[src/rtl/usb_pkg.sv]
// Shared USB device-mode definitions: PID codes, CRC16 constants and the
// interrupt-IN responder state encoding.
package usb_pkg;

   localparam logic [3:0] PID_IN    = 4'b1001;
   localparam logic [3:0] PID_DATA0 = 4'b0011;
   localparam logic [3:0] PID_DATA1 = 4'b1011;
   localparam logic [3:0] PID_ACK   = 4'b0010;
   localparam logic [3:0] PID_NAK   = 4'b1010;
   localparam logic [3:0] PID_STALL = 4'b1110;

   // Reflected (LSB-first) form of x^16 + x^15 + x^2 + 1.
   localparam logic [15:0] CRC16_POLY_REFL = 16'hA001;
   localparam logic [15:0] CRC16_INIT      = 16'hFFFF;
   localparam logic [15:0] CRC16_RESIDUE   = 16'hB001;

   localparam int unsigned ACK_TIMEOUT_DEFAULT = 96;

   typedef enum logic [2:0] {
      ST_IDLE,
      ST_SEND_PID,
      ST_SEND_DATA,
      ST_SEND_CRC_LO,
      ST_SEND_CRC_HI,
      ST_WAIT_ACK,
      ST_SEND_HS
   } ep_state_e;

   // PID byte as it goes on the wire: check nibble above the PID nibble.
   function automatic logic [7:0] pid_byte(input logic [3:0] pid);
      return {~pid, pid};
   endfunction

endpackage

[src/rtl/usb_crc16_byte.sv]
// Combinational USB CRC16 step: folds one data byte (LSB first) into the
// running reflected CRC register.
module usb_crc16_byte
   import usb_pkg::*;
(
   input  logic [15:0] crc_in,
   input  logic [7:0]  data_in,
   output logic [15:0] crc_out
);

   always_comb begin
      // NOTE: blocking assignments here are deliberate; each loop pass must
      // see the value produced by the previous pass within the same evaluation.
      crc_out = crc_in ^ {8'h00, data_in};
      for (int i = 0; i < 8; i++) begin
         crc_out = crc_out[0] ? ((crc_out >> 1) ^ CRC16_POLY_REFL) : (crc_out >> 1);
      end
   end

endmodule

[src/rtl/usb_hid_keyboard_device_responder.sv]
// Interrupt-IN endpoint responder for a HID boot keyboard: answers IN tokens
// with the latched 8-byte report (DATA0/1 + CRC16), NAK or STALL.
module usb_hid_keyboard_device_responder
   import usb_pkg::*;
#(
   parameter int unsigned ACK_TIMEOUT = ACK_TIMEOUT_DEFAULT
) (
   input  logic        clk,
   input  logic        rst,
   input  logic        configured,
   input  logic        halt,
   input  logic        toggle_reset,
   input  logic [6:0]  dev_addr,
   input  logic [3:0]  endp_number,
   input  logic        token_valid,
   input  logic [3:0]  token_pid,
   input  logic [6:0]  token_addr,
   input  logic [3:0]  token_endp,
   input  logic        hs_valid,
   input  logic [3:0]  hs_pid,
   input  logic        report_load,
   input  logic [63:0] report_in,
   output logic [7:0]  utmi_tx_data,
   output logic        utmi_tx_valid,
   input  logic        utmi_tx_ready,
   output logic        data_toggle,
   output logic        report_pending,
   output logic [15:0] sent_count,
   output logic [15:0] nak_count
);

   localparam int unsigned TMO_W = $clog2(ACK_TIMEOUT + 1);

   ep_state_e         state_q, state_d;
   logic [63:0]       next_buf_q, next_buf_d;
   logic [63:0]       tx_buf_q, tx_buf_d;
   logic              pending_q, pending_d;
   logic              retry_q, retry_d;
   logic              toggle_q, toggle_d;
   logic [2:0]        idx_q, idx_d;
   logic [15:0]       crc_q, crc_d;
   logic [3:0]        pid_q, pid_d;
   logic [15:0]       sent_q, sent_d;
   logic [15:0]       nak_q, nak_d;
   logic [TMO_W-1:0]  tmo_q, tmo_d;

   logic              token_match;
   logic [7:0]        data_byte;
   logic [15:0]       crc_next;

   assign token_match = token_valid && configured && (token_pid == PID_IN) &&
                        (token_addr == dev_addr) && (token_endp == endp_number);
   assign data_byte   = tx_buf_q[{idx_q, 3'b000} +: 8];

   usb_crc16_byte u_crc16 (
      .crc_in  (crc_q),
      .data_in (data_byte),
      .crc_out (crc_next)
   );

   always_comb begin
      // NOTE: every signal written below gets a default first, so no path can
      // leave one unassigned and infer a latch.
      state_d       = state_q;
      next_buf_d    = next_buf_q;
      tx_buf_d      = tx_buf_q;
      pending_d     = pending_q;
      retry_d       = retry_q;
      toggle_d      = toggle_q;
      idx_d         = idx_q;
      crc_d         = crc_q;
      pid_d         = pid_q;
      sent_d        = sent_q;
      nak_d         = nak_q;
      tmo_d         = tmo_q;
      utmi_tx_valid = 1'b0;
      utmi_tx_data  = 8'h00;

      unique case (state_q)
         ST_IDLE: begin
            if (token_match) begin
               if (halt) begin
                  pid_d   = PID_STALL;
                  state_d = ST_SEND_HS;
               end else if (retry_q || pending_q) begin
                  // A retry resends tx_buf untouched; a fresh report is moved over.
                  if (!retry_q) begin
                     tx_buf_d  = next_buf_q;
                     pending_d = 1'b0;
                  end
                  pid_d   = toggle_q ? PID_DATA1 : PID_DATA0;
                  state_d = ST_SEND_PID;
               end else begin
                  pid_d   = PID_NAK;
                  nak_d   = nak_q + 16'd1;
                  state_d = ST_SEND_HS;
               end
            end
         end
         ST_SEND_PID: begin
            utmi_tx_valid = 1'b1;
            utmi_tx_data  = pid_byte(pid_q);
            if (utmi_tx_ready) begin
               idx_d   = 3'd0;
               crc_d   = CRC16_INIT;
               state_d = ST_SEND_DATA;
            end
         end
         ST_SEND_DATA: begin
            utmi_tx_valid = 1'b1;
            utmi_tx_data  = data_byte;
            if (utmi_tx_ready) begin
               crc_d = crc_next;
               idx_d = idx_q + 3'd1;
               if (idx_q == 3'd7) state_d = ST_SEND_CRC_LO;
            end
         end
         ST_SEND_CRC_LO: begin
            utmi_tx_valid = 1'b1;
            utmi_tx_data  = ~crc_q[7:0];
            if (utmi_tx_ready) state_d = ST_SEND_CRC_HI;
         end
         ST_SEND_CRC_HI: begin
            utmi_tx_valid = 1'b1;
            utmi_tx_data  = ~crc_q[15:8];
            if (utmi_tx_ready) begin
               tmo_d   = '0;
               state_d = ST_WAIT_ACK;
            end
         end
         ST_WAIT_ACK: begin
            if (hs_valid) begin
               if (hs_pid == PID_ACK) begin
                  toggle_d = ~toggle_q;
                  retry_d  = 1'b0;
                  sent_d   = sent_q + 16'd1;
               end else begin
                  retry_d  = 1'b1;
               end
               state_d = ST_IDLE;
            end else if (!configured || (tmo_q == TMO_W'(ACK_TIMEOUT))) begin
               retry_d = 1'b1;
               state_d = ST_IDLE;
            end else begin
               tmo_d = tmo_q + 1'b1;
            end
         end
         ST_SEND_HS: begin
            utmi_tx_valid = 1'b1;
            utmi_tx_data  = pid_byte(pid_q);
            if (utmi_tx_ready) state_d = ST_IDLE;
         end
         default: state_d = ST_IDLE;
      endcase

      // Loads only touch next_buf, so a packet in flight is never disturbed.
      if (report_load) begin
         next_buf_d = report_in;
         pending_d  = 1'b1;
      end

      if (toggle_reset) begin
         toggle_d = 1'b0;
         retry_d  = 1'b0;
      end
   end

   always_ff @(posedge clk or posedge rst) begin
      // NOTE: non-blocking assignments for all state so every flop samples the
      // pre-edge values regardless of statement order.
      if (rst) begin
         state_q    <= ST_IDLE;
         next_buf_q <= '0;
         tx_buf_q   <= '0;
         pending_q  <= 1'b0;
         retry_q    <= 1'b0;
         toggle_q   <= 1'b0;
         idx_q      <= '0;
         crc_q      <= CRC16_INIT;
         pid_q      <= '0;
         sent_q     <= '0;
         nak_q      <= '0;
         tmo_q      <= '0;
      end else begin
         state_q    <= state_d;
         next_buf_q <= next_buf_d;
         tx_buf_q   <= tx_buf_d;
         pending_q  <= pending_d;
         retry_q    <= retry_d;
         toggle_q   <= toggle_d;
         idx_q      <= idx_d;
         crc_q      <= crc_d;
         pid_q      <= pid_d;
         sent_q     <= sent_d;
         nak_q      <= nak_d;
         tmo_q      <= tmo_d;
      end
   end

   assign data_toggle    = toggle_q;
   assign report_pending = pending_q;
   assign sent_count     = sent_q;
   assign nak_count      = nak_q;

endmodule
[config.mk]
export PLATFORM = asap7
export DESIGN_NAME = usb_hid_keyboard_device_responder
export DESIGN_NICKNAME = d
export VERILOG_FILES = /design/src/rtl/usb_pkg.sv /design/src/rtl/usb_crc16_byte.sv /design/src/rtl/usb_hid_keyboard_device_responder.sv
export SDC_FILE = /design/constraint.sdc
export NUM_CORES = 1
export LEC_CHECK = 0
export BUFFER_PORTS_ARGS = -buffer_cell BUFx2_ASAP7_75t_R
export CAP_MARGIN = 40
export CELL_PAD_IN_SITES_DETAIL_PLACEMENT = 0
export CELL_PAD_IN_SITES_GLOBAL_PLACEMENT = 2
export CORE_MARGIN = 1.2
export CORE_UTILIZATION = 40
export CORNER = TC
export CTS_BUF_LIST = BUFx16f_ASAP7_75t_R
export CTS_CLUSTER_SIZE = 40
export DETAILED_ROUTE_END_ITERATION = 10
export PLACE_DENSITY = 0.85
export SETUP_SLACK_MARGIN = 20.0
export SLEW_MARGIN = 20
export SYNTH_ARGS = -nofsm -noshare
export SYNTH_HDL_FRONTEND = slang
export SYNTH_SLANG_ARGS = --single-unit
export TNS_END_PERCENT = 50
[constraint.sdc]
# times in ps, capacitances in fF
create_clock -name clk -period 910 [get_ports clk]
set_clock_uncertainty 20 [all_clocks]
set_input_delay 45.5 -clock clk [delete_from_list [all_inputs] [get_ports clk]]
set_output_delay 45.5 -clock clk [all_outputs]
set_load 1 [all_outputs]
==> impl_metrics.ini, run 1 <==
[logic_synthesis]
synth-seq-cells = 196
yosysWarnings = 1
syn_avg_cell_area_um2 = 0.155
ys_types = 30
async_flop_share_pct = 100
ys.flop_type = DFFASRHQNx1
synth.cell_area_um2 = 144
yosysSeqAreaShare_pct = 51.4
netlist_instances = 929

[cells_and_area]
diodes = 0
final_cell_mix = BUFx2 (263), DFFASRHQNx1 (196), TIEHIx1 (196)
area.sequential_um2 = 74.3
area_growth_pct = 25.3
final_nets = 1469
fin_util_pct = 51.3
final_layout_size_suffix_gt1_share_pct = 41.4
layout_commonest_cell = BUFx2
multi_input_area_um2 = 62.3
fillers = 1872

[routing]
drc_errors = 0
drt_pass1_iterations = 4
drtIter0Drc = 266
vias = 9837
ant_nets = 0
wl_per_cell_um = 1.95
viasPerCell = 6.49
routed_wl_mm = 2.95

[timing]
fin_crit_sh_pct = 72.9
setup_viol = 0
tightest_slew_ps = 231
slew_viol_final = 0
relSlewSlack_pct = 27.7
rsz0062_at_grt = false
hold_viol_final = 0
max_freq_mhz = 1510
min_period_ps = 663
holdWs_ps = 2.57
setup_tns_ps = 0

[power]
total_power_mw = 0.946
leakagePower_nw = 137
swShare_pct = 35.0
clockPowerShare_pct = 25.2
ir_worst_vdd_mv = 4.67
pwr-share-comb_pct = 45.8
power.share.sequential_pct = 29.0
p_sw_mw = 0.331
p_per_area_mw_per_mm2 = 5220
internal-power_mw = 0.614

[placement]
gp_congestion = 0.562
port_buffers = 145
dp_hpwl_mm = 2.13

[setup_path]
cp-start-kind = flop
setup.worst_path.end_class = flop
crit_chain = INVx1 -> OR3x1 -> OR3x1 -> OR3x1 -> OR5x1 -> OR3x1 -> OR3x1 -> OR3x1 -> XNOR2x2
worst-r2r-cell-count = 9
worstPathMaxFanout = 28
crit_slowest_cell = DFFASRHQNx1
worstPathArrival_ps = 684
cp_slowest_stage_delay_ps = 150
critPathMostFrequentCell = OR3x1
critPathKind = reg2reg
required_ps = 931

[grt]
grt_pass1_wl_mm = 4.67
grt_max_degree = 151
grt_use_total_pct = 7.88
overflow = 0
first_global_vias = 9128

[clock_tree]
clk_pin_slew_ps = 14
cts.sinks = 196
post_cts_resize_count = 0
htree_levels = 4
cts-buffers-inserted = 17
cts_tree = built
cts_root_buf = BUFx16f
insertion_delay_ps = 62
cts_buffer_depth = 2

[floorplanning]
die_area_um2 = 458
core_um2 = 353
die_w_um = 21.4
initial_core_util_pct = 40.9
rows = 69
dieHeight_um = 21.4
io_pins = 146

[status]
status = finished clean

[worst_hold_path]
hold_class = in2async

[job]
drv_cap = 0
[power groups by stage]
stage,Clock (mW),Combinational (mW),Sequential [mW]
after detailed placement,0,0.425,0.279
after floorplan,0,0.386,0.266
final,0.238,0.433,0.274
after global routing,0.249,0.455,0.277
after global placement,0,0.423,0.279
after CTS,0.242,0.435,0.275
[Yosys cell counts, drive strengths merged, types with 3 or more instances]
cell / count / area (µm²)
OA21: 109 / 11.1
AND2: 52 / 4.61
OAI21: 15 / 1.75
OR2: 9 / 0.787
OA211: 41 / 4.78
AOI21: 40 / 4.67
OR3: 19 / 1.66
INV: 98 / 4.29
OR4: 19 / 1.94
AND3: 9 / 0.787
XOR2: 10 / 1.60
AO21: 23 / 2.01
BUF: 47 / 3.50
AO221: 7 / 1.02
XNOR2: 46 / 7.39
AND4: 8 / 0.816
NOR2: 9 / 0.787
NAND2: 143 / 12.5
AND5: 3 / 0.350
DFFASRHQN: 196 / 74.3
AOI22: 18 / 2.62
[metal layers]
layer | share of wire, % | vias to the layer above | global-route usage [%] | routed length, µm
M7 | 0 | - | 0 | 0
M6 | 0 | 0 | 0 | 0
M5 | 4.0 | 0 | 2.69 | 119
M4 | 7.0 | 107 | 2.13 | 206
M3 | 48 | 445 | 15.0 | 1410
M2 | 41 | 5525 | 19.0 | 1210
M1 | - | 3760 | - | -
[kinds of logic after synthesis]
family / count (synthesis) / share of synthesized area (%)
other: 1 / 0.0303
AND/OR/NAND/NOR: 274 / 17.1
flip-flops: 196 / 51.4
AO/OA/AOI/OAI: 257 / 19.8
XOR/XNOR: 56 / 6.23
buffers and inverters: 145 / 5.39
[critical path, delay by kind of cell, from the launching register on]
kind	cells	cell delay (ps)
buf+inv	1	94
flops	1	150
xor+xnor	1	30
simple gates	7	341
[layout make-up]
type | count | share of cell area, %
sequential | 196 | 41.0
multi-input combinational | 587 | 34.4
timing repair buffer | 270 | 11.3
tie | 196 | 4.74
clock buffer | 17 | 3.01
inverter | 98 | 2.42
tap | 138 | 2.22
clock inverter | 14 | 0.837
[stage by stage]
step | instance area (µm²) | worst slack, ps | cells
2_1_floorplan | 153 | 74.2 | 1124
3_3_place_gp | 165 | 261 | 1364
3_5_place_dp | 165 | 250 | 1366
4_1_cts | 181 | 249 | 1515
5_1_grt | 181 | 222 | 1516
6_report | 181 | 247 | 1516
[registers in the layout, indices dropped and copies added, names as in the netlist, 4 cells and up]
signal / count
next_buf_q: 64
sent_count: 16
crc_q: 16
tmo_q: 7
tx_buf_q: 64
nak_count: 16
pid_q: 4
[path summary, 6_finish.rpt]
kind                                  end            from  slack, ps
max in group asynchronous  next_buf_q[38]             rst        671
min in group clk           next_buf_q[44]   report_in[44]          3
setup reg to reg           sent_count[15]      state_q[1]        247
hold / removal               nak_count[7]             rst          3
setup / recovery           sent_count[15]      state_q[1]        247
hold reg to reg              tx_buf_q[36]  next_buf_q[36]         34
[what timing repair did]
action	in CTS	in global routing
hold buffers	118	0
endpoints found under the hold margin	98	0
setup buffers	0	0
setup endpoints to repair	0	0
(Power assumes the default switching activity.)
==> run 2: changes to the inputs <==
--- a/config.mk
+++ b/config.mk
@@ -10,12 +10,12 @@
 export CELL_PAD_IN_SITES_DETAIL_PLACEMENT = 0
 export CELL_PAD_IN_SITES_GLOBAL_PLACEMENT = 2
 export CORE_MARGIN = 1.2
-export CORE_UTILIZATION = 40
+export CORE_UTILIZATION = 36
 export CORNER = TC
 export CTS_BUF_LIST = BUFx16f_ASAP7_75t_R
 export CTS_CLUSTER_SIZE = 40
 export DETAILED_ROUTE_END_ITERATION = 10
-export PLACE_DENSITY = 0.85
+export PLACE_DENSITY = 0.81
 export SETUP_SLACK_MARGIN = 20.0
 export SLEW_MARGIN = 20
 export SYNTH_ARGS = -nofsm -noshare
==> constraint.sdc (replaced) <==
# times in ps, capacitances in fF
create_clock -name clk -period 610 [get_ports clk]
set_clock_uncertainty 20 [all_clocks]
set_input_delay 30.5 -clock clk [delete_from_list [all_inputs] [get_ports clk]]
set_output_delay 30.5 -clock clk [all_outputs]
set_load 1 [all_outputs]
==> run 2 against run 1 <==
Net effect:
- worst setup slack got worse by 150 ps
- die area up 9.8%
- wire length rose by 4.7%
- critical path depth grew 1
- clock-buffer cell count stayed put
- the flow now finishes with violations (hold timing, slew limit)
- critical path type unchanged
- hold slack got worse by 6.9 ps
- sequential power up 45%
==> impl_metrics.ini, run 2 (same netlist as run 1, synthesis figures left out) <==
[status]
failed_checks = hold timing, slew limit
status = complete, but fails checks

[clock_tree]
insertion_delay_ps = 64
cts_buffer_depth = 2
cts.sinks = 196
htree_levels = 4
cts_root_buf = BUFx16f
cts_setup_buffers = 0
cts-buffers-inserted = 17
clk_pin_slew_ps = 14
cts_tree = built

[floorplanning]
io_pins = 146
dieHeight_um = 22.4
initial_core_util_pct = 36.7
die_area_um2 = 503
rows = 73
die_w_um = 22.4
core_um2 = 394

[setup_path]
worstPathArrival_ps = 529
startpoint = idx_q[1]
crit_end = crc_q[0]
rrSetupSlack_ps = 94
critPathKind = reg2reg
worst-r2r-cell-count = 10
worstPathMaxFanout = 54
reg2reg_to = crc_q[0]
r2r_start = idx_q[1]
critPathMostFrequentCell = XNOR2x2
cp-start-kind = flop
cp_slowest_stage_delay_ps = 70
crit_slowest_cell = BUFx3
required_ps = 624
setup.worst_path.end_class = flop
crit_chain = BUFx3 -> NAND2x1 -> OA211x2 -> OR4x1 -> XOR2x2 -> XNOR2x2 -> XNOR2x2 -> XOR2x2 -> XNOR2x2 -> AOI22x1

[timing]
hold_viol_final = 2
setup_viol = 0
min_period_ps = 516
max_freq_mhz = 1940
setup_tns_ps = 0
holdWs_ps = -4.38
setup_slack_ps = 94.3
fin_crit_sh_pct = 84.5
tightest_slew_ps = 344
rsz0062_at_grt = false
slew_viol_final = 22
relSlewSlack_pct = -7.45

[power]
total_power_mw = 1.43
leakagePower_nw = 141
p_per_area_mw_per_mm2 = 7730
ir_worst_vdd_mv = 5.65

[cells_and_area]
final_layout_size_suffix_gt1_share_pct = 43.7
final_nets = 1524
top_regs = next_buf_q x64, tx_buf_q x64
layout_commonest_cell = BUFx2
design_area_um2 = 185
area_growth_pct = 27.8
diodes = 0
final_cell_mix = BUFx2 (311), DFFASRHQNx1 (196), TIEHIx1 (196)

[placement]
dp_slack_ps = 106
dp_hpwl_mm = 2.26
gp_congestion = 0.558
dpl-instance-area_um2 = 166
port_buffers = 145

[grt]
grt_pass1_wl_mm = 4.94
grt_max_degree = 86
grt_use_total_pct = 7.56
overflow = 0
first_global_vias = 9776

[routing]
wl_m4_um = 191
wl_per_cell_um = 1.95
route.m3.wl_mm = 1.52
drtIter0Drc = 194
drt_pass1_iterations = 6
drc_errors = 0
m2_length_mm = 1.26
ant_nets = 0
vias = 10200
viasPerCell = 6.45
routed_wl_mm = 3.09
highest_layer = M5

[worst_hold_path]
hold_class = in2async

[job]
drv_cap = 0
-- run 2: final cells by class --
| cell class | instances | area (µm²) |
|---|---|---|
| clock buffer | 17 | 5.45 |
| clock inverter | 15 | 1.14 |
| fill | 2092 | 209 |
| inverter | 98 | 4.39 |
| multi-input combinational | 587 | 62.3 |
| sequential | 196 | 74.3 |
| tap | 146 | 4.26 |
| tie | 196 | 8.57 |
| timing repair buffer | 325 | 24.2 |
-- run 2: worst min path at each step --
stage	to	slack, ps	depth (start not counted)
6_report	sent_count[13]	-4	4
5_1_grt	next_buf_q[37]	0.7	4
4_1_cts	next_buf_q[5]	0.2	4
3_5_place_dp	next_buf_q[31]	37	2
3_3_place_gp	crc_q[15]	37	1
2_1_floorplan	report_pending	16	1
-- run 2: layer usage --
layer  up-vias  track usage, %
M2        5769            17.9
M4         112            1.86
M6           0               0
M7           -               0
M5           0            2.47
M1        3871               -
M3         434            14.9
-- run 2: timing repair --
item,in CTS,in global routing
gates resized for setup,0,0
endpoints found under the hold margin,130,0
hold buffers,166,0
-- run 2: critical path: cells and delay by family (launching register included) --
kind / cells / cell delay, ps
compound gates: 2 / 57
xor+xnor: 5 / 190
buf+inv: 1 / 70
flops: 1 / 59
simple gates: 2 / 63
-- run 2: where the power goes --
part           switching, mW  internal, mW
Sequential            0.0455         0.353
Clock                  0.158         0.200
Combinational          0.300         0.371
-- run 2: per-stage QoR --
| step | utilization [%] | instances | hold WS, ps |
|---|---|---|---|
| 2_1_floorplan | - | 1124 | 15.9 |
| 3_3_place_gp | 42.1 | 1382 | 36.8 |
| 3_5_place_dp | 42.1 | 1382 | 37.5 |
| 4_1_cts | 46.9 | 1580 | 0.155 |
| 5_1_grt | 46.9 | 1580 | 0.692 |
| 6_report | 46.9 | 1580 | -4.38 |
==> run 3: changes to the inputs <==
==> constraint.sdc (replaced) <==
# times in ps, capacitances in fF
create_clock -name clk -period 470 [get_ports clk]
set_clock_uncertainty 20 [all_clocks]
set_input_delay 23.5 -clock clk [delete_from_list [all_inputs] [get_ports clk]]
set_output_delay 23.5 -clock clk [all_outputs]
set_load 1 [all_outputs]
==> run 3 against run 2 <==
Net effect:
- the flow finishes with violations (hold timing)
- critical path depth fell by 1
- final area grew 3.8%
- die area unchanged
- combinational power is 49% higher
- wire length rose by 6.2%
- via count increased by 3.4%
- sequential power rose by 30%
- cell count grew 4.5%
- flip-flop and latch count unchanged
- clock power is 33% higher
- power grew 40%
- non-clock buffer count is 71 higher
==> impl_metrics.ini, run 3 (same netlist as run 1, synthesis figures left out) <==
[timing]
min_period_ps = 453
setup_slack_ps = 16.8
fin_crit_sh_pct = 96.4
tightest_slew_ps = 136
holdWs_ps = -1.00
rsz0062_at_grt = true
hold_viol_final = 1
setup_viol = 0
max_freq_mhz = 2210
relSlewSlack_pct = 57.5
slew_viol_final = 0

[floorplanning]
rows = 73
initial_core_util_pct = 36.7
die_w_um = 22.4
core_um2 = 394
io_pins = 146
dieHeight_um = 22.4
die_area_um2 = 503

[clock_tree]
insertion_delay_ps = 67
cts-buffers-inserted = 17
cts_tree = built
htree_levels = 4
cts_buffer_depth = 2
clk_pin_slew_ps = 16
cts.sinks = 196
cts_root_buf = BUFx16f

[setup_path]
required_ps = 490
crit_cells = 9
critPathKind = reg2reg
worstPathArrival_ps = 473
worst-r2r-cell-count = 9
crit_slowest_cell = DFFASRHQNx1
cp_slowest_stage_delay_ps = 75
critPathMostFrequentCell = XNOR2x2
path_delay_family = XOR/XNOR gates
crit_chain = NOR2x1 -> OA211x2 -> OR4x1 -> XOR2x2 -> XNOR2x2 -> XNOR2x2 -> XOR2x2 -> XNOR2x2 -> AOI22x1
setup.worst_path.end_class = flop
cp-start-kind = flop
rrSetupSlack_ps = 17
worstPathMaxFanout = 8
worst-path-buf-inv = 0

[cells_and_area]
top_regs = next_buf_q x64, tx_buf_q x64
area_growth_pct = 32.7
fin_util_pct = 48.7
final_layout_size_suffix_gt1_share_pct = 46.5
design_area_um2 = 192
diodes = 0
final_nets = 1595
final_cell_mix = BUFx2 (348), DFFASRHQNx1 (196), TIEHIx1 (196)
layout_commonest_cell = BUFx2
fillers = 2003

[power]
leakagePower_nw = 151
power.share.sequential_pct = 25.9
ir_worst_vdd_mv = 7.81
clockPowerShare_pct = 23.9
p_per_area_mw_per_mm2 = 10400
p_sw_mw = 0.689
pwr-share-comb_pct = 50.2
internal-power_mw = 1.30
swShare_pct = 34.6

[grt]
grt_pass1_wl_mm = 5.13
grt_max_degree = 83
first_global_vias = 9828
grt_use_total_pct = 7.93
overflow = 0

[routing]
routed_wl_mm = 3.28
drt_pass1_iterations = 4
wl_per_cell_um = 1.98
drtIter0Drc = 236
vias = 10500
drc_errors = 0
viasPerCell = 6.38
ant_nets = 0

[placement]
gp_congestion = 0.544
dp_hpwl_mm = 2.36
dpl-instance-area_um2 = 168
port_buffers = 145
dp_slack_ps = 13.7

[job]
drv_cap = 0

[status]
failed_checks = hold timing
status = complete, but fails checks

[worst_hold_path]
hold_class = in2async
## run 3: power by group through the flow
| stage | registers, mW | clock network, mW | logic [mW] |
|---|---|---|---|
| floorplan | 0.513 | 0 | 0.747 |
| global placement | 0.525 | 0 | 0.844 |
| detailed placement | 0.525 | 0 | 0.848 |
| CTS | 0.516 | 0.481 | 0.909 |
| global route | 0.520 | 0.496 | 1.04 |
| finish | 0.517 | 0.476 | 0.999 |
## run 3: worst paths after layout
path / endpoint / startpoint
max: crc_q[0] / idx_q[0]
min: tx_buf_q[60] / rst
max reg2reg: crc_q[0] / idx_q[0]
min reg2reg: tx_buf_q[33] / next_buf_q[33]
max in group asynchronous: state_q[1] / rst
min in group clk: report_pending / report_load
## run 3: per-stage QoR
step	hold slack (ps)	setup TNS [ps]	instances	power, mW
floorplan	8.93	-26.9	1124	1.26
global placement	30.3	0	1399	1.37
detailed placement	30.5	0	1399	1.37
CTS	2.06	0	1643	1.91
global route	0.291	0	1651	2.05
finish	-1.00	0	1651	1.99
## run 3: what timing repair did
action	in CTS	in global routing
hold buffers	203	0
pin swaps	4	8
endpoints found under the hold margin	115	0
gates resized for setup	9	4
setup endpoints to repair	2	5
setup buffers	6	6
cloned	3	1
## run 3: final cells by class
class	count	area, µm²	share of cell area [%]
clock buffer	17	5.45	2.85
tie	196	8.57	4.47
tap	146	4.26	2.22
clock inverter	15	1.55	0.807
multi-input combinational	587	62.4	32.6
sequential	196	74.3	38.8
inverter	98	4.43	2.31
timing repair buffer	396	30.7	16.0
## run 3: per-layer routing
metal  up-vias  track usage (%)  wire length [µm]
M1        4013                -                 -
M2        5917             18.9              1320
M3         491             15.5              1610
M4         108             1.87               227
M5           0             2.60               117
M6           0                0                 0
M7           -                0                 0
## run 3: tightest hold or removal path, delay by kind of cell
kind	cells	cell delay, ps
buffers and inverters	5	89
